This design was run with modified .lib files in place of the original ASAP7 PDK's. Gate delays, capacitances and power were changed (see the excerpt below), so these are not the results of the original ASAP7. The PDK's .lef, .gds and wire RC files are unchanged.

File: config.mk
export PLATFORM = asap7
export DESIGN_NAME = cache_refill_ctrl_flat
export DESIGN_NICKNAME = d
export VERILOG_FILES = /design/src/rtl/cache_refill_ctrl_pkg.sv /design/src/rtl/cache_refill_ctrl_if.sv /design/src/rtl/cache_refill_ctrl_refill_line_buf.sv /design/src/rtl/cache_refill_ctrl.sv /design/src/flat_wrapper.sv
export SDC_FILE = /design/constraint.sdc
export NUM_CORES = 1
export LEC_CHECK = 0
export BC_NLDM_LIB_FILES = /design/modified/asap7sc7p5t_AO_RVT_FF_nldm_211120.lib /design/modified/asap7sc7p5t_INVBUF_RVT_FF_nldm_220122.lib /design/modified/asap7sc7p5t_OA_RVT_FF_nldm_211120.lib /design/modified/asap7sc7p5t_SIMPLE_RVT_FF_nldm_211120.lib /design/modified/asap7sc7p5t_SEQ_RVT_FF_nldm_220123.lib
export BUFFER_PORTS_ARGS = -buffer_cell BUFx2_ASAP7_75t_R
export CAP_MARGIN = 20
export CORE_MARGIN = 1
export CORE_UTILIZATION = 49
export CORNER = BC
export CTS_BUF_LIST = BUFx2_ASAP7_75t_R
export DETAILED_ROUTE_END_ITERATION = 10
export GPL_TIMING_DRIVEN = 1
export PLACE_DENSITY = 0.83
export SYNTH_ARGS = -nofsm -noshare
export SYNTH_HDL_FRONTEND = slang
export SYNTH_HIERARCHICAL = 1
export SYNTH_MINIMUM_KEEP_SIZE = 0
export SYNTH_SLANG_ARGS = --single-unit
File: constraint.sdc
# times in ps, capacitances in fF
create_clock -name clk -period 240 [get_ports clk]
set_input_delay 48 -clock clk [delete_from_list [all_inputs] [get_ports clk]]
set_output_delay 48 -clock clk [all_outputs]
set_load 1 [all_outputs]
File: src/rtl/cache_refill_ctrl_pkg.sv
// Shared types, width helpers and victim selection for the L1 line-refill controller.
package cache_refill_ctrl_pkg;

    typedef enum logic [2:0] {
        IDLE,
        REQ,
        RESP,
        WRITE,
        DRAIN
    } refill_state_e;

    localparam int DEF_ADDR_WIDTH = 32;
    localparam int DEF_DATA_WIDTH = 32;
    localparam int DEF_LINE_BEATS = 4;
    localparam int DEF_NUM_SETS   = 64;

    // Byte-offset bits within one line.
    function automatic int off_width(input int line_beats, input int data_width);
        return $clog2(line_beats * data_width / 8);
    endfunction

    function automatic int idx_width(input int num_sets);
        return $clog2(num_sets);
    endfunction

    function automatic int tag_width(input int addr_width, input int line_beats,
                                     input int data_width, input int num_sets);
        return addr_width - off_width(line_beats, data_width) - idx_width(num_sets);
    endfunction

    // An invalid way is always preferred over evicting live data.
    function automatic logic victim_sel(input logic [1:0] way_valid, input logic rand_way);
        if (!way_valid[0]) return 1'b0;
        if (!way_valid[1]) return 1'b1;
        return rand_way;
    endfunction

endpackage

File: src/rtl/cache_refill_ctrl_if.sv
// Miss, memory and fill signals of the refill controller bundled as one interface.
interface cache_refill_ctrl_if
    import cache_refill_ctrl_pkg::*;
#(
    parameter int ADDR_WIDTH = DEF_ADDR_WIDTH,
    parameter int DATA_WIDTH = DEF_DATA_WIDTH,
    parameter int LINE_BEATS = DEF_LINE_BEATS,
    parameter int NUM_SETS   = DEF_NUM_SETS
);
    localparam int IDX = idx_width(NUM_SETS);
    localparam int TAG = tag_width(ADDR_WIDTH, LINE_BEATS, DATA_WIDTH, NUM_SETS);

    logic                           flush;
    logic                           miss_valid;
    logic [ADDR_WIDTH-1:0]          miss_addr;
    logic                           miss_ready;
    logic [1:0]                     set_way_valid;
    logic                           rand_way;
    logic                           mem_req_valid;
    logic                           mem_req_ready;
    logic [ADDR_WIDTH-1:0]          mem_req_addr;
    logic                           mem_resp_valid;
    logic [DATA_WIDTH-1:0]          mem_resp_data;
    logic                           fill_we;
    logic                           fill_way;
    logic [IDX-1:0]                 fill_index;
    logic [TAG-1:0]                 fill_tag;
    logic [LINE_BEATS*DATA_WIDTH-1:0] fill_line;

    modport ctrl (
        input  flush, miss_valid, miss_addr, set_way_valid, rand_way,
               mem_req_ready, mem_resp_valid, mem_resp_data,
        output miss_ready, mem_req_valid, mem_req_addr,
               fill_we, fill_way, fill_index, fill_tag, fill_line
    );

    modport cache (
        output flush, miss_valid, miss_addr, set_way_valid, rand_way,
               mem_req_ready, mem_resp_valid, mem_resp_data,
        input  miss_ready, mem_req_valid, mem_req_addr,
               fill_we, fill_way, fill_index, fill_tag, fill_line
    );

endinterface

File: src/rtl/cache_refill_ctrl_refill_line_buf.sv
// Beat counter plus slot buffer that assembles one cache line from memory beats.
module refill_line_buf #(
    parameter int DATA_WIDTH = 32,
    parameter int LINE_BEATS = 4
) (
    input  logic                             clk,
    input  logic                             rst_aL,
    input  logic                             clr,
    input  logic                             we,
    input  logic [DATA_WIDTH-1:0]            data,
    output logic                             at_last,
    output logic [LINE_BEATS*DATA_WIDTH-1:0] line
);
    localparam int CW = $clog2(LINE_BEATS);

    logic [CW-1:0]                         count;
    logic [LINE_BEATS-1:0][DATA_WIDTH-1:0] slots;

    // High while the next beat written completes the line.
    assign at_last = (count == CW'(LINE_BEATS - 1));
    assign line    = slots;

    // NOTE: the slot array is reset too (it is only a few flops), so the fill_line
    // output reads zero after reset instead of leftover data from a dropped refill.
    always_ff @(posedge clk or negedge rst_aL) begin
        if (!rst_aL) begin
            count <= '0;
            slots <= '0;
        end else if (clr) begin
            count <= '0;
        end else if (we) begin
            slots[count] <= data;
            count        <= count + CW'(1);
        end
    end

endmodule

File: src/rtl/cache_refill_ctrl.sv
// Single-outstanding line-refill FSM: victim choice, memory request, beat collection, fill.
module cache_refill_ctrl
    import cache_refill_ctrl_pkg::*;
#(
    parameter int ADDR_WIDTH = DEF_ADDR_WIDTH,
    parameter int DATA_WIDTH = DEF_DATA_WIDTH,
    parameter int LINE_BEATS = DEF_LINE_BEATS,
    parameter int NUM_SETS   = DEF_NUM_SETS
) (
    input  logic              clk,
    input  logic              rst_aL,
    cache_refill_ctrl_if.ctrl bus
);
    localparam int OFF = off_width(LINE_BEATS, DATA_WIDTH);
    localparam int IDX = idx_width(NUM_SETS);
    localparam int TAG = tag_width(ADDR_WIDTH, LINE_BEATS, DATA_WIDTH, NUM_SETS);

    refill_state_e         state, state_nxt;
    logic [ADDR_WIDTH-1:0] addr_q;
    logic                  way_q;
    logic                  accept;
    logic                  buf_clr;
    logic                  buf_we;
    logic                  buf_at_last;
    logic                  last_beat;

    refill_line_buf #(
        .DATA_WIDTH (DATA_WIDTH),
        .LINE_BEATS (LINE_BEATS)
    ) u_line_buf (
        .clk     (clk),
        .rst_aL  (rst_aL),
        .clr     (buf_clr),
        .we      (buf_we),
        .data    (bus.mem_resp_data),
        .at_last (buf_at_last),
        .line    (bus.fill_line)
    );

    assign last_beat = bus.mem_resp_valid && buf_at_last;

    // NOTE: every signal driven here gets its default first, so no path through the
    // case statement can leave one unassigned and infer a latch.
    always_comb begin
        state_nxt = state;
        accept    = 1'b0;
        buf_clr   = 1'b0;
        buf_we    = 1'b0;
        unique case (state)
            IDLE: begin
                if (bus.miss_valid && !bus.flush) begin
                    accept    = 1'b1;
                    state_nxt = REQ;
                end
            end
            REQ: begin
                if (bus.mem_req_ready) begin
                    buf_clr   = 1'b1;
                    state_nxt = bus.flush ? DRAIN : RESP;
                end else if (bus.flush) begin
                    state_nxt = IDLE;
                end
            end
            RESP: begin
                buf_we = bus.mem_resp_valid;
                // A flush that coincides with the final beat leaves nothing to drain.
                if (last_beat)      state_nxt = bus.flush ? IDLE : WRITE;
                else if (bus.flush) state_nxt = DRAIN;
            end
            WRITE: state_nxt = IDLE;
            DRAIN: begin
                buf_we = bus.mem_resp_valid;
                if (last_beat) state_nxt = IDLE;
            end
            default: state_nxt = IDLE;
        endcase
    end

    // NOTE: sequential state uses non-blocking assignments so every flop samples
    // pre-edge values regardless of process evaluation order.
    always_ff @(posedge clk or negedge rst_aL) begin
        if (!rst_aL) begin
            state  <= IDLE;
            addr_q <= '0;
            way_q  <= 1'b0;
        end else begin
            state <= state_nxt;
            if (accept) begin
                addr_q <= bus.miss_addr;
                way_q  <= victim_sel(bus.set_way_valid, bus.rand_way);
            end
        end
    end

    assign bus.miss_ready    = (state == IDLE);
    assign bus.mem_req_valid = (state == REQ);
    assign bus.mem_req_addr  = {addr_q[ADDR_WIDTH-1:OFF], {OFF{1'b0}}};
    assign bus.fill_we       = (state == WRITE);
    assign bus.fill_way      = way_q;
    assign bus.fill_index    = addr_q[OFF +: IDX];
    assign bus.fill_tag      = addr_q[ADDR_WIDTH-1 -: TAG];

endmodule

File: src/flat_wrapper.sv
// flat-port wrapper written by rule: the top's interface ports become plain ports
module cache_refill_ctrl_flat import cache_refill_ctrl_pkg::*;
#(
    parameter int ADDR_WIDTH = DEF_ADDR_WIDTH,
    parameter int DATA_WIDTH = DEF_DATA_WIDTH,
    parameter int LINE_BEATS = DEF_LINE_BEATS,
    parameter int NUM_SETS   = DEF_NUM_SETS
)
  (clk, rst_aL, bus_flush, bus_miss_valid, bus_miss_addr, bus_set_way_valid, bus_rand_way, bus_mem_req_ready, bus_mem_resp_valid, bus_mem_resp_data, bus_miss_ready, bus_mem_req_valid, bus_mem_req_addr, bus_fill_we, bus_fill_way, bus_fill_index, bus_fill_tag, bus_fill_line);
  cache_refill_ctrl_if #(.ADDR_WIDTH(ADDR_WIDTH), .DATA_WIDTH(DATA_WIDTH), .LINE_BEATS(LINE_BEATS), .NUM_SETS(NUM_SETS)) bus_i ();
  input  logic clk;
  input  logic rst_aL;
  input wire logic [$bits(bus_i.flush)-1:0] bus_flush;
  input wire logic [$bits(bus_i.miss_valid)-1:0] bus_miss_valid;
  input wire logic [$bits(bus_i.miss_addr)-1:0] bus_miss_addr;
  input wire logic [$bits(bus_i.set_way_valid)-1:0] bus_set_way_valid;
  input wire logic [$bits(bus_i.rand_way)-1:0] bus_rand_way;
  input wire logic [$bits(bus_i.mem_req_ready)-1:0] bus_mem_req_ready;
  input wire logic [$bits(bus_i.mem_resp_valid)-1:0] bus_mem_resp_valid;
  input wire logic [$bits(bus_i.mem_resp_data)-1:0] bus_mem_resp_data;
  output wire logic [$bits(bus_i.miss_ready)-1:0] bus_miss_ready;
  output wire logic [$bits(bus_i.mem_req_valid)-1:0] bus_mem_req_valid;
  output wire logic [$bits(bus_i.mem_req_addr)-1:0] bus_mem_req_addr;
  output wire logic [$bits(bus_i.fill_we)-1:0] bus_fill_we;
  output wire logic [$bits(bus_i.fill_way)-1:0] bus_fill_way;
  output wire logic [$bits(bus_i.fill_index)-1:0] bus_fill_index;
  output wire logic [$bits(bus_i.fill_tag)-1:0] bus_fill_tag;
  output wire logic [$bits(bus_i.fill_line)-1:0] bus_fill_line;
  assign bus_i.flush = bus_flush;
  assign bus_i.miss_valid = bus_miss_valid;
  assign bus_i.miss_addr = bus_miss_addr;
  assign bus_i.set_way_valid = bus_set_way_valid;
  assign bus_i.rand_way = bus_rand_way;
  assign bus_i.mem_req_ready = bus_mem_req_ready;
  assign bus_i.mem_resp_valid = bus_mem_resp_valid;
  assign bus_i.mem_resp_data = bus_mem_resp_data;
  assign bus_miss_ready = bus_i.miss_ready;
  assign bus_mem_req_valid = bus_i.mem_req_valid;
  assign bus_mem_req_addr = bus_i.mem_req_addr;
  assign bus_fill_we = bus_i.fill_we;
  assign bus_fill_way = bus_i.fill_way;
  assign bus_fill_index = bus_i.fill_index;
  assign bus_fill_tag = bus_i.fill_tag;
  assign bus_fill_line = bus_i.fill_line;
  cache_refill_ctrl #(.ADDR_WIDTH(ADDR_WIDTH), .DATA_WIDTH(DATA_WIDTH), .LINE_BEATS(LINE_BEATS), .NUM_SETS(NUM_SETS)) u_core (.clk(clk), .rst_aL(rst_aL), .bus(bus_i));
endmodule
File: asap7_excerpts/config.mk
# Excerpt of asap7/config.mk
# A value set with ?= is a default, which the design's own settings replace.
export DONT_USE_CELLS          = *x1p*_ASAP7* *xp*_ASAP7*
export DONT_USE_CELLS          += SDF* ICG*
export IO_PLACER_H             ?= M4
export IO_PLACER_V             ?= M5
export MIN_ROUTING_LAYER       ?= M2
export MIN_CLK_ROUTING_LAYER   ?= M4
export MAX_ROUTING_LAYER       ?= M7
File: asap7_excerpts/tech.lef
# Excerpt of asap7/lef/asap7_tech_1x_201209.lef
LAYER M1
  TYPE ROUTING ;
  DIRECTION VERTICAL ;
  PITCH 0.036 ;
  WIDTH 0.018 ;
END M1
LAYER M2
  TYPE ROUTING ;
  DIRECTION HORIZONTAL ;
  WIDTH 0.018 ;
  PITCH 0.045 0.036 ;
END M2
LAYER M3
  TYPE ROUTING ;
  DIRECTION VERTICAL ;
  PITCH 0.036 ;
  WIDTH 0.018 ;
END M3
LAYER M4
  TYPE ROUTING ;
  DIRECTION HORIZONTAL ;
  PITCH 0.048 ;
  WIDTH 0.024 ;
END M4
LAYER M5
  TYPE ROUTING ;
  DIRECTION VERTICAL ;
  PITCH 0.048 ;
  WIDTH 0.024 ;
END M5
LAYER M6
  TYPE ROUTING ;
  DIRECTION HORIZONTAL ;
  PITCH 0.064 ;
  WIDTH 0.032 ;
END M6
LAYER M7
  TYPE ROUTING ;
  DIRECTION VERTICAL ;
  PITCH 0.064 ;
  WIDTH 0.032 ;
  TYPE ROUTING ;
  DIRECTION VERTICAL ;
END M7
# Excerpt of asap7/lef/asap7sc7p5t_28_R_1x_220121a.lef
SITE asap7sc7p5t
  CLASS CORE ;
  SIZE 0.054 BY 0.270 ;
END asap7sc7p5t
File: asap7_excerpts/setRC.tcl
# Excerpt of asap7/setRC.tcl
# kohm/um and fF/um, for estimates until the routed wires are extracted.
set_layer_rc -layer M2 -resistance 4.62311E-02 -capacitance 1.84542E-01
set_layer_rc -layer M3 -resistance 3.63251E-02 -capacitance 1.53955E-01
set_layer_rc -layer M4 -resistance 2.03083E-02 -capacitance 1.89434E-01
set_layer_rc -layer M5 -resistance 1.93005E-02 -capacitance 1.71593E-01
set_layer_rc -layer M6 -resistance 1.18619E-02 -capacitance 1.76146E-01
set_layer_rc -layer M7 -resistance 1.25311E-02 -capacitance 1.47030E-01
set_wire_rc -signal -resistance 3.23151E-02 -capacitance 1.73323E-01
set_wire_rc -clock -resistance 5.13971E-02 -capacitance 1.44549E-01
File: asap7_excerpts/modified/cells.lib
/* modified .lib: these are not the original PDK's values */
/* An excerpt, not the whole library; the values are the modified ones that the flow read. Cells:
   for some kinds of gate, the type with the most total area after synthesis (run 1). It also covers
   part of the worst setup path after layout (run 1). Some of that path's arcs have their delay
   table, with only the index points near the path's slews and loads. Where several tables fit an
   arc's edges, the slowest sets its delay; tables that set no delay on this path are left out.
   Further tables are examples, with their first few index points only. Units and nominal
   conditions, the same in each file, are given once. Other cells, attributes and tables are
   omitted. */
/* /design/modified/asap7sc7p5t_AO_RVT_FF_nldm_211120.lib (modified) */
library (asap7sc7p5t_AO_RVT_FF_nldm_211120) {
  delay_model : table_lookup;
  capacitive_load_unit (1,ff);
  leakage_power_unit : "1pW";
  time_unit : "1ps";
  voltage_unit : "1V";
  nom_voltage : 0.77;
  lu_table_template (delay_template_7x7_x1) {
    variable_1 : input_net_transition;
    variable_2 : total_output_net_capacitance;
  }
  power_lut_template (power_template_7x7_x1) {
    variable_1 : input_transition_time;
    variable_2 : total_output_net_capacitance;
  }
  cell (AO21x2_ASAP7_75t_R) {
    area : 0.10206;
    leakage_power () {
      value : 271.225;
    }
    pin (Y) {
      direction : output;
      function : "(A1 * A2) + (B)";
      timing () {
        related_pin : "B";
        timing_sense : positive_unate;
        timing_type : combinational;
        when : "(!A1 * !A2)";
        cell_rise (delay_template_7x7_x1) {
          index_1 ("10, 20, 40");
          index_2 ("1.44, 2.88");
          values ( \
            "20.1201, 23.4289", \
            "24.1635, 27.4548", \
            "29.4843, 32.8312" \
          );
        }
      }
      internal_power () {
        related_pin : "B";
        when : "(!A1 * !A2)";
        rise_power (power_template_7x7_x1) {
          index_1 ("5, 10, 20");
          index_2 ("1.44, 2.88");
          values ( \
            "0.199612, 0.209606", \
            "0.1895, 0.197182", \
            "0.191096, 0.193666" \
          );
        }
      }
    }
    pin (A1) {
      direction : input;
      capacitance : 0.601046;
      rise_capacitance : 0.601046;
      fall_capacitance : 0.59452;
    }
    pin (A2) {
      direction : input;
      capacitance : 0.616491;
      rise_capacitance : 0.616418;
      fall_capacitance : 0.616491;
    }
    pin (B) {
      direction : input;
      capacitance : 0.616737;
      rise_capacitance : 0.609758;
      fall_capacitance : 0.616737;
    }
  }
}
/* /design/modified/asap7sc7p5t_INVBUF_RVT_FF_nldm_220122.lib (modified) */
library (asap7sc7p5t_INVBUF_RVT_FF_nldm_211120) {
  lu_table_template (delay_template_7x7_x1) {
    variable_1 : input_net_transition;
    variable_2 : total_output_net_capacitance;
  }
  cell (BUFx12f_ASAP7_75t_R) {
    area : 0.26244;
    pin (Y) {
      direction : output;
      function : "A";
      timing () {
        related_pin : "A";
        timing_sense : positive_unate;
        timing_type : combinational;
        cell_rise (delay_template_7x7_x1) {
          index_1 ("20, 40");
          index_2 ("11.52, 23.04");
          values ( \
            "19.0674, 22.5512", \
            "22.7839, 26.3264" \
          );
        }
      }
    }
    pin (A) {
      direction : input;
      capacitance : 2.26352;
      rise_capacitance : 2.26352;
      fall_capacitance : 2.25931;
    }
  }
  cell (BUFx24_ASAP7_75t_R) {
    area : 0.4374;
    pin (Y) {
      direction : output;
      function : "A";
      timing () {
        related_pin : "A";
        timing_sense : positive_unate;
        timing_type : combinational;
        cell_rise (delay_template_7x7_x1) {
          index_1 ("10, 20, 40");
          index_2 ("23.04, 46.08, 92.16");
          values ( \
            "23.0822, 27.7498, 36.13", \
            "26.2736, 30.9285, 39.3102", \
            "31.6101, 36.2876, 44.7151" \
          );
        }
      }
    }
    pin (A) {
      direction : input;
      capacitance : 2.26839;
      rise_capacitance : 2.26839;
      fall_capacitance : 2.26551;
    }
  }
  cell (BUFx2_ASAP7_75t_R) {
    area : 0.0729;
    leakage_power () {
      value : 219.186;
    }
    pin (Y) {
      direction : output;
      function : "A";
    }
    pin (A) {
      direction : input;
      capacitance : 0.502027;
      rise_capacitance : 0.502027;
      fall_capacitance : 0.501734;
    }
  }
  cell (BUFx3_ASAP7_75t_R) {
    area : 0.08748;
    pin (Y) {
      direction : output;
      function : "A";
      timing () {
        related_pin : "A";
        timing_sense : positive_unate;
        timing_type : combinational;
        cell_fall (delay_template_7x7_x1) {
          index_1 ("20, 40");
          index_2 ("1.44, 2.88");
          values ( \
            "18.2234, 19.9598", \
            "23.1735, 25.049" \
          );
        }
      }
    }
    pin (A) {
      direction : input;
      capacitance : 0.603356;
      rise_capacitance : 0.603228;
      fall_capacitance : 0.603356;
    }
  }
  cell (INVx1_ASAP7_75t_R) {
    area : 0.04374;
    leakage_power () {
      value : 73.7126;
    }
    pin (Y) {
      direction : output;
      function : "!A";
      timing () {
        related_pin : "A";
        timing_sense : negative_unate;
        timing_type : combinational;
        cell_rise (delay_template_7x7_x1) {
          index_1 ("5, 10");
          index_2 ("0.72, 1.44");
          values ( \
            "5.35398, 7.38976", \
            "6.87759, 9.12331" \
          );
        }
      }
    }
    pin (A) {
      direction : input;
      capacitance : 0.540136;
      rise_capacitance : 0.540106;
      fall_capacitance : 0.540136;
    }
  }
}
/* /design/modified/asap7sc7p5t_OA_RVT_FF_nldm_211120.lib (modified) */
library (asap7sc7p5t_OA_RVT_FF_nldm_211120) {
  lu_table_template (delay_template_7x7_x1) {
    variable_1 : input_net_transition;
    variable_2 : total_output_net_capacitance;
  }
  cell (OA21x2_ASAP7_75t_R) {
    area : 0.10206;
    leakage_power () {
      value : 197.716;
    }
    pin (Y) {
      direction : output;
      function : "(A1 * B) + (A2 * B)";
      timing () {
        related_pin : "A1";
        timing_sense : positive_unate;
        timing_type : combinational;
        cell_rise (delay_template_7x7_x1) {
          index_1 ("5, 10");
          index_2 ("1.44, 2.88, 5.76");
          values ( \
            "24.4592, 28.4166, 35.1954", \
            "26.7446, 30.703, 37.4765" \
          );
        }
      }
    }
    pin (A1) {
      direction : input;
      capacitance : 0.463768;
      rise_capacitance : 0.45759;
      fall_capacitance : 0.463768;
    }
    pin (A2) {
      direction : input;
      capacitance : 0.486368;
      rise_capacitance : 0.486368;
      fall_capacitance : 0.486316;
    }
    pin (B) {
      direction : input;
      capacitance : 0.477241;
      rise_capacitance : 0.477241;
      fall_capacitance : 0.471939;
    }
  }
}
/* /design/modified/asap7sc7p5t_SIMPLE_RVT_FF_nldm_211120.lib (modified) */
library (asap7sc7p5t_SIMPLE_RVT_FF_nldm_250407) {
  lu_table_template (delay_template_7x7) {
    variable_1 : input_net_transition;
    variable_2 : total_output_net_capacitance;
  }
  power_lut_template (power_template_7x7) {
    variable_1 : input_transition_time;
    variable_2 : total_output_net_capacitance;
  }
  cell (AND5x1_ASAP7_75t_R) {
    area : 0.11664;
    cell_leakage_power : 133.707;
    leakage_power () {
      value : 133.707;
    }
    pin (Y) {
      direction : output;
      function : "(A * B * C * D * E)";
      timing () {
        related_pin : "C";
        timing_sense : positive_unate;
        timing_type : combinational;
        cell_rise (delay_template_7x7) {
          index_1 ("5, 10");
          index_2 ("5.76, 11.52");
          values ( \
            "60.0875, 82.8418", \
            "61.3171, 84.0836" \
          );
        }
      }
      internal_power () {
        related_pin : "E";
        rise_power (power_template_7x7) {
          index_1 ("5, 10, 20");
          index_2 ("5.76, 11.52, 23.04");
          values ( \
            "0.444383, 0.446449, 0.435463", \
            "0.437298, 0.438052, 0.430093", \
            "0.429138, 0.432021, 0.420689" \
          );
        }
      }
    }
    pin (A) {
      direction : input;
      capacitance : 0.628017;
      rise_capacitance : 0.625945;
      fall_capacitance : 0.628017;
    }
    pin (B) {
      direction : input;
      capacitance : 0.578353;
      rise_capacitance : 0.578353;
      fall_capacitance : 0.567108;
    }
    pin (C) {
      direction : input;
      capacitance : 0.576785;
      rise_capacitance : 0.576785;
      fall_capacitance : 0.564537;
    }
    pin (D) {
      direction : input;
      capacitance : 0.576427;
      rise_capacitance : 0.576427;
      fall_capacitance : 0.563508;
    }
    pin (E) {
      direction : input;
      capacitance : 0.62205;
      rise_capacitance : 0.62205;
      fall_capacitance : 0.608166;
    }
  }
  cell (NAND2x1_ASAP7_75t_R) {
    area : 0.08748;
    cell_leakage_power : 171.604;
    leakage_power () {
      value : 171.604;
    }
    pin (Y) {
      direction : output;
      function : "(!A) + (!B)";
      timing () {
        related_pin : "A";
        timing_sense : negative_unate;
        timing_type : combinational;
        cell_rise (delay_template_7x7) {
          index_1 ("5, 10, 20");
          index_2 ("0.72, 1.44, 2.88");
          values ( \
            "10.7794, 13.5625, 18.9725", \
            "13.0576, 15.8574, 21.3043", \
            "17.0891, 20.4204, 26.082" \
          );
        }
      }
    }
    pin (A) {
      direction : input;
      capacitance : 1.06819;
      rise_capacitance : 1.06819;
      fall_capacitance : 1.03486;
    }
    pin (B) {
      direction : input;
      capacitance : 1.06974;
      rise_capacitance : 1.06815;
      fall_capacitance : 1.06974;
    }
  }
  cell (NOR2x1_ASAP7_75t_R) {
    area : 0.08748;
    cell_leakage_power : 65.5982;
    leakage_power () {
      value : 65.5982;
    }
    pin (Y) {
      direction : output;
      function : "(!A * !B)";
      timing () {
        related_pin : "A";
        timing_sense : negative_unate;
        timing_type : combinational;
        cell_rise (delay_template_7x7) {
          index_1 ("5, 10");
          index_2 ("0.72, 1.44");
          values ( \
            "9.6102, 12.2858", \
            "11.3364, 14.0974" \
          );
        }
      }
    }
    pin (A) {
      direction : input;
      capacitance : 1.1766;
      rise_capacitance : 1.13697;
      fall_capacitance : 1.1766;
    }
    pin (B) {
      direction : input;
      capacitance : 1.19253;
      rise_capacitance : 1.19253;
      fall_capacitance : 1.19041;
    }
  }
  cell (OR4x2_ASAP7_75t_R) {
    area : 0.11664;
    cell_leakage_power : 170.671;
    leakage_power () {
      value : 170.671;
    }
    pin (Y) {
      direction : output;
      function : "(A) + (B) + (C) + (D)";
      timing () {
        related_pin : "A";
        timing_sense : positive_unate;
        timing_type : combinational;
        cell_rise (delay_template_7x7) {
          index_1 ("5, 10");
          index_2 ("1.44, 2.88");
          values ( \
            "10.8197, 12.8958", \
            "12.2713, 14.3466" \
          );
        }
      }
    }
    pin (A) {
      direction : input;
      capacitance : 0.689801;
      rise_capacitance : 0.689801;
      fall_capacitance : 0.688595;
    }
    pin (B) {
      direction : input;
      capacitance : 0.644669;
      rise_capacitance : 0.632387;
      fall_capacitance : 0.644669;
    }
    pin (C) {
      direction : input;
      capacitance : 0.642267;
      rise_capacitance : 0.629461;
      fall_capacitance : 0.642267;
    }
    pin (D) {
      direction : input;
      capacitance : 0.661201;
      rise_capacitance : 0.646814;
      fall_capacitance : 0.661201;
    }
  }
  cell (TIEHIx1_ASAP7_75t_R) {
    area : 0.04374;
    cell_leakage_power : 1.75564;
    leakage_power () {
      value : 1.75564;
    }
    pin (H) {
      direction : output;
      function : "1";
    }
  }
  cell (XNOR2x2_ASAP7_75t_R) {
    area : 0.16038;
    cell_leakage_power : 199.131;
    leakage_power () {
      value : 199.131;
    }
    pin (Y) {
      direction : output;
      function : "(A * B) + (!A * !B)";
    }
    pin (A) {
      direction : input;
      capacitance : 1.04977;
      rise_capacitance : 1.04356;
      fall_capacitance : 1.04977;
    }
    pin (B) {
      direction : input;
      capacitance : 0.98391;
      rise_capacitance : 0.98391;
      fall_capacitance : 0.89067;
    }
  }
  cell (XOR2x2_ASAP7_75t_R) {
    area : 0.16038;
    pin (Y) {
      direction : output;
      function : "(A * !B) + (!A * B)";
      timing () {
        related_pin : "B";
        timing_sense : non_unate;
        timing_type : combinational;
        cell_rise (delay_template_7x7) {
          index_1 ("5, 10");
          index_2 ("1.44, 2.88, 5.76");
          values ( \
            "22.5685, 25.0558, 29.3122", \
            "24.1225, 26.6169, 30.8626" \
          );
        }
      }
    }
    pin (A) {
      direction : input;
      capacitance : 0.965951;
      rise_capacitance : 0.891157;
      fall_capacitance : 0.965951;
    }
    pin (B) {
      direction : input;
      capacitance : 1.04929;
      rise_capacitance : 1.04929;
      fall_capacitance : 1.04294;
    }
  }
}
/* /design/modified/asap7sc7p5t_SEQ_RVT_FF_nldm_220123.lib (modified) */
library (asap7sc7p5t_SEQ_RVT_FF_nldm_220123) {
  lu_table_template (delay_template_7x7) {
    variable_1 : input_net_transition;
    variable_2 : total_output_net_capacitance;
  }
  power_lut_template (passive_power_template_7x1) {
    variable_1 : input_transition_time;
  }
  cell (DFFASRHQNx1_ASAP7_75t_R) {
    area : 0.37908;
    leakage_power () {
      value : 289.82;
    }
    pin (QN) {
      direction : output;
      function : "IQN";
      timing () {
        related_pin : "CLK";
        timing_sense : non_unate;
        timing_type : rising_edge;
        cell_fall (delay_template_7x7) {
          index_1 ("10, 20, 40");
          index_2 ("0.72, 1.44, 2.88");
          values ( \
            "58.6041, 64.646, 74.3735", \
            "62.9195, 68.9518, 78.6926", \
            "69.3106, 75.3379, 85.0645" \
          );
        }
      }
    }
    pin (CLK) {
      direction : input;
      capacitance : 0.4629;
      rise_capacitance : 0.4629;
      fall_capacitance : 0.462721;
      internal_power () {
        when : "(!D * !RESETN * !SETN * !QN)";
        rise_power (passive_power_template_7x1) {
          index_1 ("5, 10, 20");
          values ( \
            "0.22077, 0.217576, 0.214482" \
          );
        }
      }
    }
    pin (D) {
      direction : input;
      capacitance : 0.573555;
      rise_capacitance : 0.573555;
      fall_capacitance : 0.57087;
    }
    pin (RESETN) {
      direction : input;
      capacitance : 0.738676;
      rise_capacitance : 0.738676;
      fall_capacitance : 0.736279;
    }
    pin (SETN) {
      direction : input;
      capacitance : 1.0713;
      rise_capacitance : 1.06914;
      fall_capacitance : 1.0713;
    }
    ff (IQN,IQNN) {
      clear : "!SETN";
      clocked_on : "CLK";
      next_state : "!D";
      preset : "!RESETN";
    }
  }
}
(results with the modified .lib)
# == Use of the excerpt's cells after synthesis (run 1) ==
# synth_cell_usage
lib_cell,count,area_um2
DFFASRHQNx1,162,61.411
AO21x2,151,15.411
AND5x1,96,11.197
INVx1,164,7.173
BUFx2,58,4.228
BUFx12f,14,3.674
NOR2x1,30,2.624
BUFx3,17,1.487
OR4x2,3,0.350
OA21x2,2,0.204
NAND2x1,2,0.175
XNOR2x2,1,0.160
XOR2x2,1,0.160
TIEHIx1,2,0.087
types not in the excerpt (17),81,8.777
total,784,117.121

# == Cell delays on the worst setup path of the routed design (run 1) ==
# With extracted wires. A load is pins plus wire; the timer also models wire resistance, so a delay can differ from the table's value at that load.
# layout_path_start
path_kind,reg-to-reg
launch_clock_arrival_ps,65.5
# layout_path_arcs
lib_cell,arc,edges,wire_delay_in_ps,in_slew_ps,fanout,output_load_fF,arc_delay_ps
DFFASRHQNx1,CLK->QN,rise->fall,0.0,37.4,2,1.32,73.4
BUFx3,A->Y,fall->fall,0.1,27.9,1,1.22,19.9
XOR2x2,B->Y,fall->rise,0.1,6.7,1,1.31,22.8
AND3x4,A->Y,rise->rise,0.1,8.3,4,5.97,32.4
BUFx12f,A->Y,rise->rise,0.9,22.4,6,14.43,18.8
BUFx24,A->Y,rise->rise,1.6,15.3,6,5.39,21.0
AND5x1,C->Y,rise->rise,1.4,9.4,1,1.01,42.4
AO21x2,B->Y,rise->rise,0.1,20.5,1,0.78,22.8
# layout_capture
t_arrival_ps,323.5
required_time_ps,285.1
setup_slack_ps,-38.4

(results with the modified .lib)
==> results of run 1 <==
-- cells in the final DEF (no fill, tap or decap), types with 2 or more instances in the layout --
cell,count
AND3x1,4
AND3x4,4
AND4x1,34
AND5x1,48
AND5x2,48
AO21x1,9
AO21x2,151
BUFx12f,15
BUFx16f,3
BUFx2,305
BUFx3,56
BUFx6f,40
CKINVDCx6p67,4
CKINVDCx8,2
DFFASRHQNx1,162
INVx1,162
INVx2,2
INVx3,2
INVx4,5
INVx5,4
NOR2x1,2
NOR2x2,29
OA21x2,2
OR3x1,2
OR4x2,4
TIEHIx1,162
TIELOx1,4
-- registers in the layout (all words and copies together), names as in the netlist --
register and flops:
u_core/state 3, u_core/bus.fill_way 1, u_core/addr_q 28, u_core/u_line_buf/count 2
u_core/u_line_buf/line 128
-- metal layers --
metal	vias up	global-route usage	part of all wire
M1	3425	-	-
M2	5356	0.281	0.32
M3	1023	0.264	0.51
M4	142	0.0385	0.13
M5	0	0.0309	0.035
M6	0	0	0
M7	-	0	0
-- metrics by stage --
step                hold WS (ps)  power (mW)  std cells
global placement            44.5        3.39       1256
finish                      5.57        4.63       1390
global route              -0.859        4.77       1390
CTS                         2.36        4.28       1348
floorplan                   22.0        2.82        947
detailed placement          44.6        3.42       1256
-- repair_timing --
item	CTS	global route
endpoints found under the setup margin	161	203
cloned	15	8
hold buffers	32	10
pin swaps	4	15
gates resized for setup	86	74
setup buffers	13	24
hold endpoints to repair	53	11
-- cell families (layout without fill, tap and decap cells) --
| logic type | count (synthesis) | count (layout) | share of synthesized area |
|---|---|---|---|
| buffers and inverters | 274 | 604 | 0.165 |
| AND/OR/NAND/NOR | 179 | 180 | 0.164 |
| XOR/XNOR | 2 | 2 | 0.00274 |
| other | 3 | 166 | 0.00112 |
| AO/OA/AOI/OAI | 164 | 164 | 0.142 |
| flip-flops | 162 | 162 | 0.524 |
-- final cells by class --
class	count	area [um2]
tie cells	166	7.26
clock buffers	17	1.24
clock inverters	15	3.11
inverters	167	7.45
multi-input cells	346	46.8
fillers	987	64.9
repair buffers	405	37.4
flip-flops and latches	162	61.4
well taps	112	3.27
-- power by group through the flow --
stage                     combinational, mW  clock (mW)  sequential, mW
after CTS                              2.55       0.563            1.17
after floorplan                        1.69           0            1.14
after detailed placement               2.26           0            1.17
final                                  2.91       0.569            1.15
after global routing                   3.00       0.597            1.17
after global placement                 2.23           0            1.16
-- tightest hold or removal path: stages --
cell and delay, ps:
BUFx2 11, BUFx2 13, AO21x2 25
-- worst max-delay path by stage --
| stage | to | slack (ps) | depth (start not counted) |
|---|---|---|---|
| 3_5_place_dp | u_core/u_line_buf/line[10]$_DFFE_PN0P_ | -15 | 6 |
| 2_1_floorplan | u_core/u_line_buf/line[22]$_DFFE_PN0P_ | -15 | 7 |
| 5_1_grt | u_core/u_line_buf/line[85]$_DFFE_PN0P_ | -45 | 7 |
| 3_3_place_gp | u_core/u_line_buf/line[72]$_DFFE_PN0P_ | -14 | 5 |
| 4_1_cts | u_core/u_line_buf/line[85]$_DFFE_PN0P_ | -30 | 7 |
| 6_report | u_core/u_line_buf/line[85]$_DFFE_PN0P_ | -38 | 7 |
==> key figures, run 1 <==
Clock tree
  • Clock tree buffer depth: 2
  • Clock root buffer: BUFx2
  • CTS tree: built
  • Clock Pin Slew Worst Setup and Hold Paths: 37 ps
  • Num CTS Buffers: 17
  • Max H-tree Level: 4
  • Clk Latency, worst-skew pair: 66 ps
  • CTS sink cnt: 162

Power and ir drop
  • Clk pwr share: 0.123
  • Lkg Pwr: 190 nW
  • P_sw: 1.95 mW
  • Comb pwr share: 0.628
  • Power Density: 27600 nW/um2
  • Internal power: 2.68 mW
  • Net Sw Frac: 0.422
  • Seq pwr share: 0.249
  • VDD IR-drop max: 11.8 mV

Synth
  • Asr flop ratio synth: 1.00
  • Commonest cells in the synthesized netlist: INVx1, DFFASRHQNx1, AO21x2, AND5x1, BUFx2
  • Distinct cells, synth: 31
  • Synth Register Bits: 162
  • Yosys top cell by area: DFFASRHQNx1
  • Synth Instances: 784
  • Synth top area share: 0.524
  • Synthesized area: 117 um2
  • YS warnings: 34
  • Synthesized area per cell: 0.149 um2
  • Count leader, synth: INVx1
  • Sequential share of the synthesized area: 0.524
  • Main area contributors after synthesis: DFFASRHQNx1, AO21x2, AND5x1
  • Ys flop type: DFFASRHQNx1

Place
  • DP Area: 140 um2
  • Dpl hpwl: 2.13 mm
  • Post-Place Setup Slack: -14.7 ps
  • I/O Buffers: 256
  • GP Congestion: 0.554

STA
  • RSZ-0062 raised after global routing: true
  • Slew headroom: 0.666
  • Fmax achieved: 3590 MHz
  • Worst-Margin Slew: 107 ps
  • Clk_skew: 6.13 ps
  • Final min period: 278 ps
  • Setup WS post-layout: -38.4 ps
  • Final setup viols: 162
  • Setup TNS: -4976 ps
  • Final hold vios: 0
  • Slew Viols, Final: 0
  • Final period util: 1.16

Final layout
  • Fin util: 0.721
  • Layout Area Growth over Synthesis: 43.3%
  • Ant. Diodes: 0
  • Share of cells above drive strength 1: 0.537
  • Cell area after layout: 168 um2
  • # nets final: 1338

Global routing
  • Global route overflow: 0
  • Vias in the first global route: 9034
  • Global-route wire length before repair: 4.87 mm
  • Largest net degree at the start of global routing: 39
  • Total GRT Usage: 0.125

Detailed routing
  • Post-route antenna net violation count: 0
  • Via count: 9946
  • 1st-pass router iterations: 4
  • DR vias/cell: 7.16
  • WL M3: 1.80 mm
  • Routed M2 length: 1.10 mm
  • Routed len/inst: 2.51 um
  • Detailed Route WL: 3.49 mm
  • M4 wire len: 467 um
  • DRC errors left: 0
  • DRT iter0 DRCs: 274

Setup path
  • Slowest cell on crit path: DFFASRHQNx1
  • R2R setup slack: -38 ps
  • CP Launch Type: flip-flop
  • Crit path cell chain: BUFx3, XOR2x2, AND3x4, BUFx12f, BUFx24, AND5x1, AO21x2
  • Slowest stage delay, CP: 73 ps
  • Arrival @ worst endpoint: 323 ps
  • Max FO, Critical Path: 6
  • Critical path required time: 285 ps
  • Worst r2r dst: u_core/u_line_buf/line[85]$_DFFE_PN0P_
  • Reg2reg start: u_core/state[1]$_DFFE_PN0P_
  • FF-to-FF path depth: 7
  • CP delay by family, top: simple AND/OR/NAND/NOR gates
  • CP bufs+invs: 3
  • Worst Setup SP: u_core/state[1]$_DFFE_PN0P_
  • WS Path Type: flip-flop to flip-flop
  • Crit. End Element: flip-flop

Min path
  • Hold path depth: 3
  • Hold_sp: bus_miss_addr[15]
  • Hold path endpoint: u_core/addr_q[15]$_DFFE_PN0P_
  • Hold Crit Class: input pin to flip-flop

Floorplan
  • Die height: 17.5 um
  • Chip Width: 17.5 um
  • Num ports: 265
  • Starting Density: 0.503
  • Die ar.: 305 um2
  • Placement row count: 56
  • Core Area: 233 um2

Outcome
  • Failing checks: negative setup slack
  • Status: finished, violations left

Run
  • Max_cap viols: 0
No activity file was read; power rests on OpenSTA's default activity.
==> run 2, diff against run 1 <==
- CORE_ASPECT_RATIO: not set -> 1.5
(results with the modified .lib)
==> key figures, run 2 (synthesized netlist as in run 1, its figures left out) <==
Power and ir drop
  • Internal power: 2.52 mW
  • Lkg Pwr: 180 nW
  • Seq pwr share: 0.271
  • P_sw: 1.79 mW
  • Comb pwr share: 0.614
  • VDD IR-drop max: 6.71 mV
  • Net Sw Frac: 0.415
  • Tot Pwr: 4.31 mW
  • Power Density: 27000 nW/um2
  • Clk pwr share: 0.115

Detailed routing
  • Detailed Route WL: 3.26 mm
  • Routed M2 length: 959 um
  • Post-route antenna net violation count: 0
  • Highest metal used: M5
  • WL M3: 1.75 mm
  • DRT iter0 DRCs: 211
  • DR vias/cell: 6.91
  • 1st-pass router iterations: 4
  • Via count: 9616
  • Routed len/inst: 2.34 um
  • M4 wire len: 379 um
  • DRC errors left: 0

Clock tree
  • Num CTS Buffers: 17
  • CTS sink cnt: 162
  • Clk Latency, worst-skew pair: 66 ps
  • Clock tree buffer depth: 2
  • Clock root buffer: BUFx2
  • CTS tree: built
  • Clock Pin Slew Worst Setup and Hold Paths: 34 ps
  • Max H-tree Level: 4

Setup path
  • Reg2reg start: u_core/state[1]$_DFFE_PN0P_
  • FF-to-FF path depth: 7
  • Worst r2r dst: u_core/u_line_buf/line[80]$_DFFE_PN0P_
  • Critical path required time: 299 ps
  • Crit. End Element: flip-flop
  • CP Launch Type: flip-flop
  • WS Path Type: flip-flop to flip-flop
  • Worst Setup SP: u_core/state[1]$_DFFE_PN0P_
  • Crit path capture: u_core/u_line_buf/line[80]$_DFFE_PN0P_
  • R2R setup slack: -40 ps
  • Max FO, Critical Path: 16
  • Arrival @ worst endpoint: 339 ps

Run
  • Max_cap viols: 0

Place
  • I/O Buffers: 256
  • Dpl hpwl: 2.11 mm
  • GP Congestion: 0.576

STA
  • Slew headroom: 0.537
  • Final hold vios: 0
  • Fmax achieved: 3570 MHz
  • RSZ-0062 raised after global routing: true
  • Final setup viols: 163
  • Final min period: 280 ps
  • Setup WS post-layout: -40.4 ps
  • Worst-Margin Slew: 148 ps
  • Clk_skew: 6.51 ps
  • Final period util: 1.17
  • Slew Viols, Final: 0

Floorplan
  • Starting Density: 0.500
  • Placement row count: 69
  • Core Area: 234 um2
  • Num ports: 265
  • Chip Width: 14.6 um
  • Die ar.: 306 um2
  • Die height: 20.9 um

Final layout
  • Share of cells above drive strength 1: 0.502
  • Number of flip-flops in the largest register: 128
  • Ant. Diodes: 0
  • Most common cell after layout, fill and taps aside: BUFx2
  • Fin util: 0.682
  • # nets final: 1313
  • Fillers: 1046
  • Most frequent cells in the layout: BUFx2, INVx1, DFFASRHQNx1, TIEHIx1, AO21x2
  • Layout Area Growth over Synthesis: 36.4%

Global routing
  • Largest net degree at the start of global routing: 43
  • Vias in the first global route: 8648
  • Global route overflow: 0
  • Global-route wire length before repair: 4.57 mm
  • Total GRT Usage: 0.119

Outcome
  • Failing checks: negative setup slack
  • Status: finished, violations left

Min path
  • Hold Crit Class: input pin to async pin
==> run 2: worst min-delay path by stage <==
stage | start | to | slack, ps | cells after the start
after floorplan | rst_aL | u_core/addr_q[10]$_DFFE_PN0P_ | 22 | 0
after global placement | rst_aL | u_core/u_line_buf/line[1]$_DFFE_PN0P_ | 57 | 1
after detailed placement | rst_aL | u_core/u_line_buf/line[1]$_DFFE_PN0P_ | 57 | 1
after CTS | bus_flush | u_core/state[2]$_DFFE_PN0P_ | 5 | 3
after global routing | bus_miss_addr[25] | u_core/addr_q[25]$_DFFE_PN0P_ | 0.9 | 3
final | rst_aL | u_core/state[0]$_DFFE_PN0P_ | 8 | 4
==> run 2: repair_timing <==
action / 4_1_cts / 5_1_grt
pin swaps: 4 / 34
gates cloned: 11 / 14
setup endpoints to repair: 160 / 163
setup buffers: 7 / 8
hold endpoints to repair: 71 / 3
hold buffers: 32 / 3
gates resized for setup: 44 / 97
==> run 2: routing by layer <==
layer | global-route usage | vias up
M6 | 0 | 0
M4 | 0.0357 | 166
M2 | 0.238 | 5200
M5 | 0.0461 | 0
M3 | 0.261 | 875
M1 | - | 3375
M7 | 0 | -
==> run 2: layout make-up <==
type                       count  area [um2]  share of cell area
tie                          166        7.26              0.0455
tap                          138        4.02              0.0252
timing repair buffer         379        34.6               0.217
multi-input combinational    346        42.4               0.266
sequential                   162        61.4               0.384
clock inverter                11       0.933             0.00584
inverter                     167        7.46              0.0467
clock buffer                  21        1.53             0.00958
timing repair inverter         1      0.0729            0.000456
==> run 2: metrics by stage <==
stage,cells,cell area (um2),worst slack [ps],hold slack (ps),TNS (ps)
4_1_cts,1368,150,-29.6,5.04,-3823
3_5_place_dp,1286,141,-17.9,57.2,-1527
3_3_place_gp,1286,141,-15.1,56.7,-1261
6_report,1391,160,-40.4,7.90,-5425
5_1_grt,1391,160,-42.2,0.860,-5748
2_1_floorplan,947,125,-14.6,22.0,-1417
==> run 2: critical path, cell delays in order (launching register included) <==
cell	delay [ps]
DFFASRHQNx1	74
BUFx3	20
XOR2x2	27
AND3x4	38
INVx2	14
OR4x2	34
BUFx6f	18
AO21x2	37
==> run 2: power groups by stage <==
stage                     Combinational, mW  Sequential (mW)  Clock [mW]
after floorplan                        1.69             1.14           0
after global placement                 2.23             1.15           0
after detailed placement               2.25             1.16           0
after CTS                              2.41             1.14       0.495
after global routing                   2.74             1.18       0.524
final                                  2.64             1.17       0.496
==> run 3, diff against run 2 <==
- CELL_PAD_IN_SITES_DETAIL_PLACEMENT: not set -> 0
- CELL_PAD_IN_SITES_GLOBAL_PLACEMENT: not set -> 1
- CORE_UTILIZATION: 49 -> 39
- PLACE_DENSITY: 0.83 -> 0.84
(results with the modified .lib)
==> key figures, run 3 (synthesized netlist as in run 1, its figures left out) <==
Outcome
  • Status: finished, violations left
  • Failing checks: negative setup slack

Global routing
  • Total GRT Usage: 0.109
  • Vias in the first global route: 8784
  • Global route overflow: 0
  • Global-route wire length before repair: 5.06 mm
  • Largest net degree at the start of global routing: 36

Detailed routing
  • Routed len/inst: 2.44 um
  • DR vias/cell: 6.76
  • DRC errors left: 0
  • Via count: 9864
  • 1st-pass router iterations: 4
  • DRT iter0 DRCs: 166
  • Detailed Route WL: 3.57 mm
  • Post-route antenna net violation count: 0

Final layout
  • Fin util: 0.575
  • Layout Area Growth over Synthesis: 45.8%
  • Share of cells above drive strength 1: 0.543
  • Fillers: 1377
  • Number of flip-flops in the largest register: 128
  • Ant. Diodes: 0
  • # nets final: 1363
  • Most common cell after layout, fill and taps aside: BUFx2
  • Most frequent cells in the layout: BUFx2, INVx1, DFFASRHQNx1, TIEHIx1, AO21x2

Floorplan
  • Core Area: 297 um2
  • Chip Width: 16.1 um
  • Starting Density: 0.395
  • Die ar.: 375 um2
  • Num ports: 265
  • Placement row count: 78
  • Die height: 23.2 um

Setup path
  • FF-to-FF path depth: 7
  • Arrival @ worst endpoint: 320 ps
  • Crit path cell chain: BUFx3, AND4x2, BUFx6f, INVx8, BUFx12f, AND5x2, AO21x2
  • Max FO, Critical Path: 7
  • Worst r2r dst: u_core/u_line_buf/line[1]$_DFFE_PN0P_
  • Reg2reg start: u_core/state[1]$_DFFE_PN0P_
  • WS Path Type: flip-flop to flip-flop
  • Worst Setup SP: u_core/state[1]$_DFFE_PN0P_
  • Critical path required time: 287 ps
  • Slowest cell on crit path: DFFASRHQNx1
  • R2R setup slack: -33 ps
  • CP Launch Type: flip-flop
  • Slowest stage delay, CP: 76 ps
  • Crit. End Element: flip-flop

Clock tree
  • Clk Latency, worst-skew pair: 66 ps
  • Max H-tree Level: 4
  • Clock Pin Slew Worst Setup and Hold Paths: 33 ps
  • CTS tree: built
  • Num CTS Buffers: 17
  • CTS sink cnt: 162
  • Clock tree buffer depth: 2
  • Clock root buffer: BUFx2

Place
  • Dpl hpwl: 2.20 mm
  • I/O Buffers: 256
  • GP Congestion: 0.534

Power and ir drop
  • Tot Pwr: 4.59 mW
  • Lkg Pwr: 205 nW
  • Power Density: 26900 nW/um2
  • VDD IR-drop max: 7.95 mV

STA
  • Final period util: 1.14
  • Final setup viols: 163
  • Final min period: 273 ps
  • Final hold vios: 0
  • Clk_skew: 5.06 ps
  • Fmax achieved: 3660 MHz
  • Slew headroom: 0.626
  • Worst-Margin Slew: 120 ps
  • Setup WS post-layout: -32.9 ps
  • RSZ-0062 raised after global routing: true
  • Slew Viols, Final: 0

Min path
  • Hold Crit Class: input pin to flip-flop
  • Hold_sp: bus_miss_addr[10]
  • Hold path endpoint: u_core/addr_q[10]$_DFFE_PN0P_
  • Hold path depth: 3

Run
  • Max_cap viols: 0
==> run 3: cell types whose count changed in the layout (fill, tap and decap cells not counted), moves of 8 or more <==
cell	change
AND5x1	-18
BUFx3	+30
BUFx12f	+10
BUFx2	+8
AND5x2	+18
NOR2x2	+11
NOR2x1	-11
==> run 3: metal layers <==
layer	global-route usage	wire, um	vias to the layer above
M7	0	0	-
M6	0	0	0
M5	0.0393	137	0
M4	0.0355	384	137
M3	0.229	1850	836
M2	0.229	1200	5418
M1	-	-	3473
==> run 3: layout make-up <==
cell class	instances	area, um2	area share
flip-flops and latches	162	61.4	0.360
multi-input cells	345	46.1	0.270
repair buffers	429	41.0	0.240
inverters	167	7.76	0.0454
tie cells	166	7.26	0.0425
well taps	156	4.55	0.0266
clock buffers	21	1.53	0.00896
clock inverters	11	0.919	0.00538
repair inverters	2	0.292	0.00171
==> run 3: worst max-delay path by stage <==
stage / end / slack [ps] / depth (start not counted)
6_report: u_core/u_line_buf/line[1]$_DFFE_PN0P_ / -33 / 7
5_1_grt: bus_mem_req_valid / -41 / 4
4_1_cts: bus_fill_we / -32 / 4
3_5_place_dp: u_core/u_line_buf/line[14]$_DFFE_PN0P_ / -17 / 5
3_3_place_gp: u_core/u_line_buf/line[12]$_DFFE_PN0P_ / -16 / 5
2_1_floorplan: u_core/u_line_buf/line[22]$_DFFE_PN0P_ / -15 / 7
==> run 3: report_power, final <==
group / internal [mW] / total, mW / switching (mW)
clock: 0.152 / 0.498 / 0.346
combinational: 1.55 / 2.94 / 1.39
sequential: 0.991 / 1.15 / 0.159
==> run 3: timing repair <==
item,4_1_cts,5_1_grt
gates cloned,24,9
setup buffers,15,19
gates resized for setup,142,87
pin swaps,34,85
hold buffers,32,28
setup endpoints to repair,161,201
hold endpoints to repair,63,28
==> run 3: critical path: cells and delay by family (launching register included) <==
family,cells,cell delay (ps)
compound gates,1,21
buf+inv,4,76
flops,1,76
simple gates,2,73
==> run 3: metrics by stage <==
step / TNS, ps / cells / hold WS [ps] / area, um2 / setup WS, ps
after floorplan: -1417 / 947 / 22.0 / 125 / -14.6
after global placement: -1581 / 1304 / 57.1 / 142 / -16.3
after detailed placement: -1820 / 1304 / 57.6 / 142 / -17.1
after CTS: -3762 / 1407 / 0.178 / 161 / -31.6
after global routing: -5184 / 1459 / -1.20 / 171 / -41.3
final: -4180 / 1459 / 9.06 / 171 / -32.9
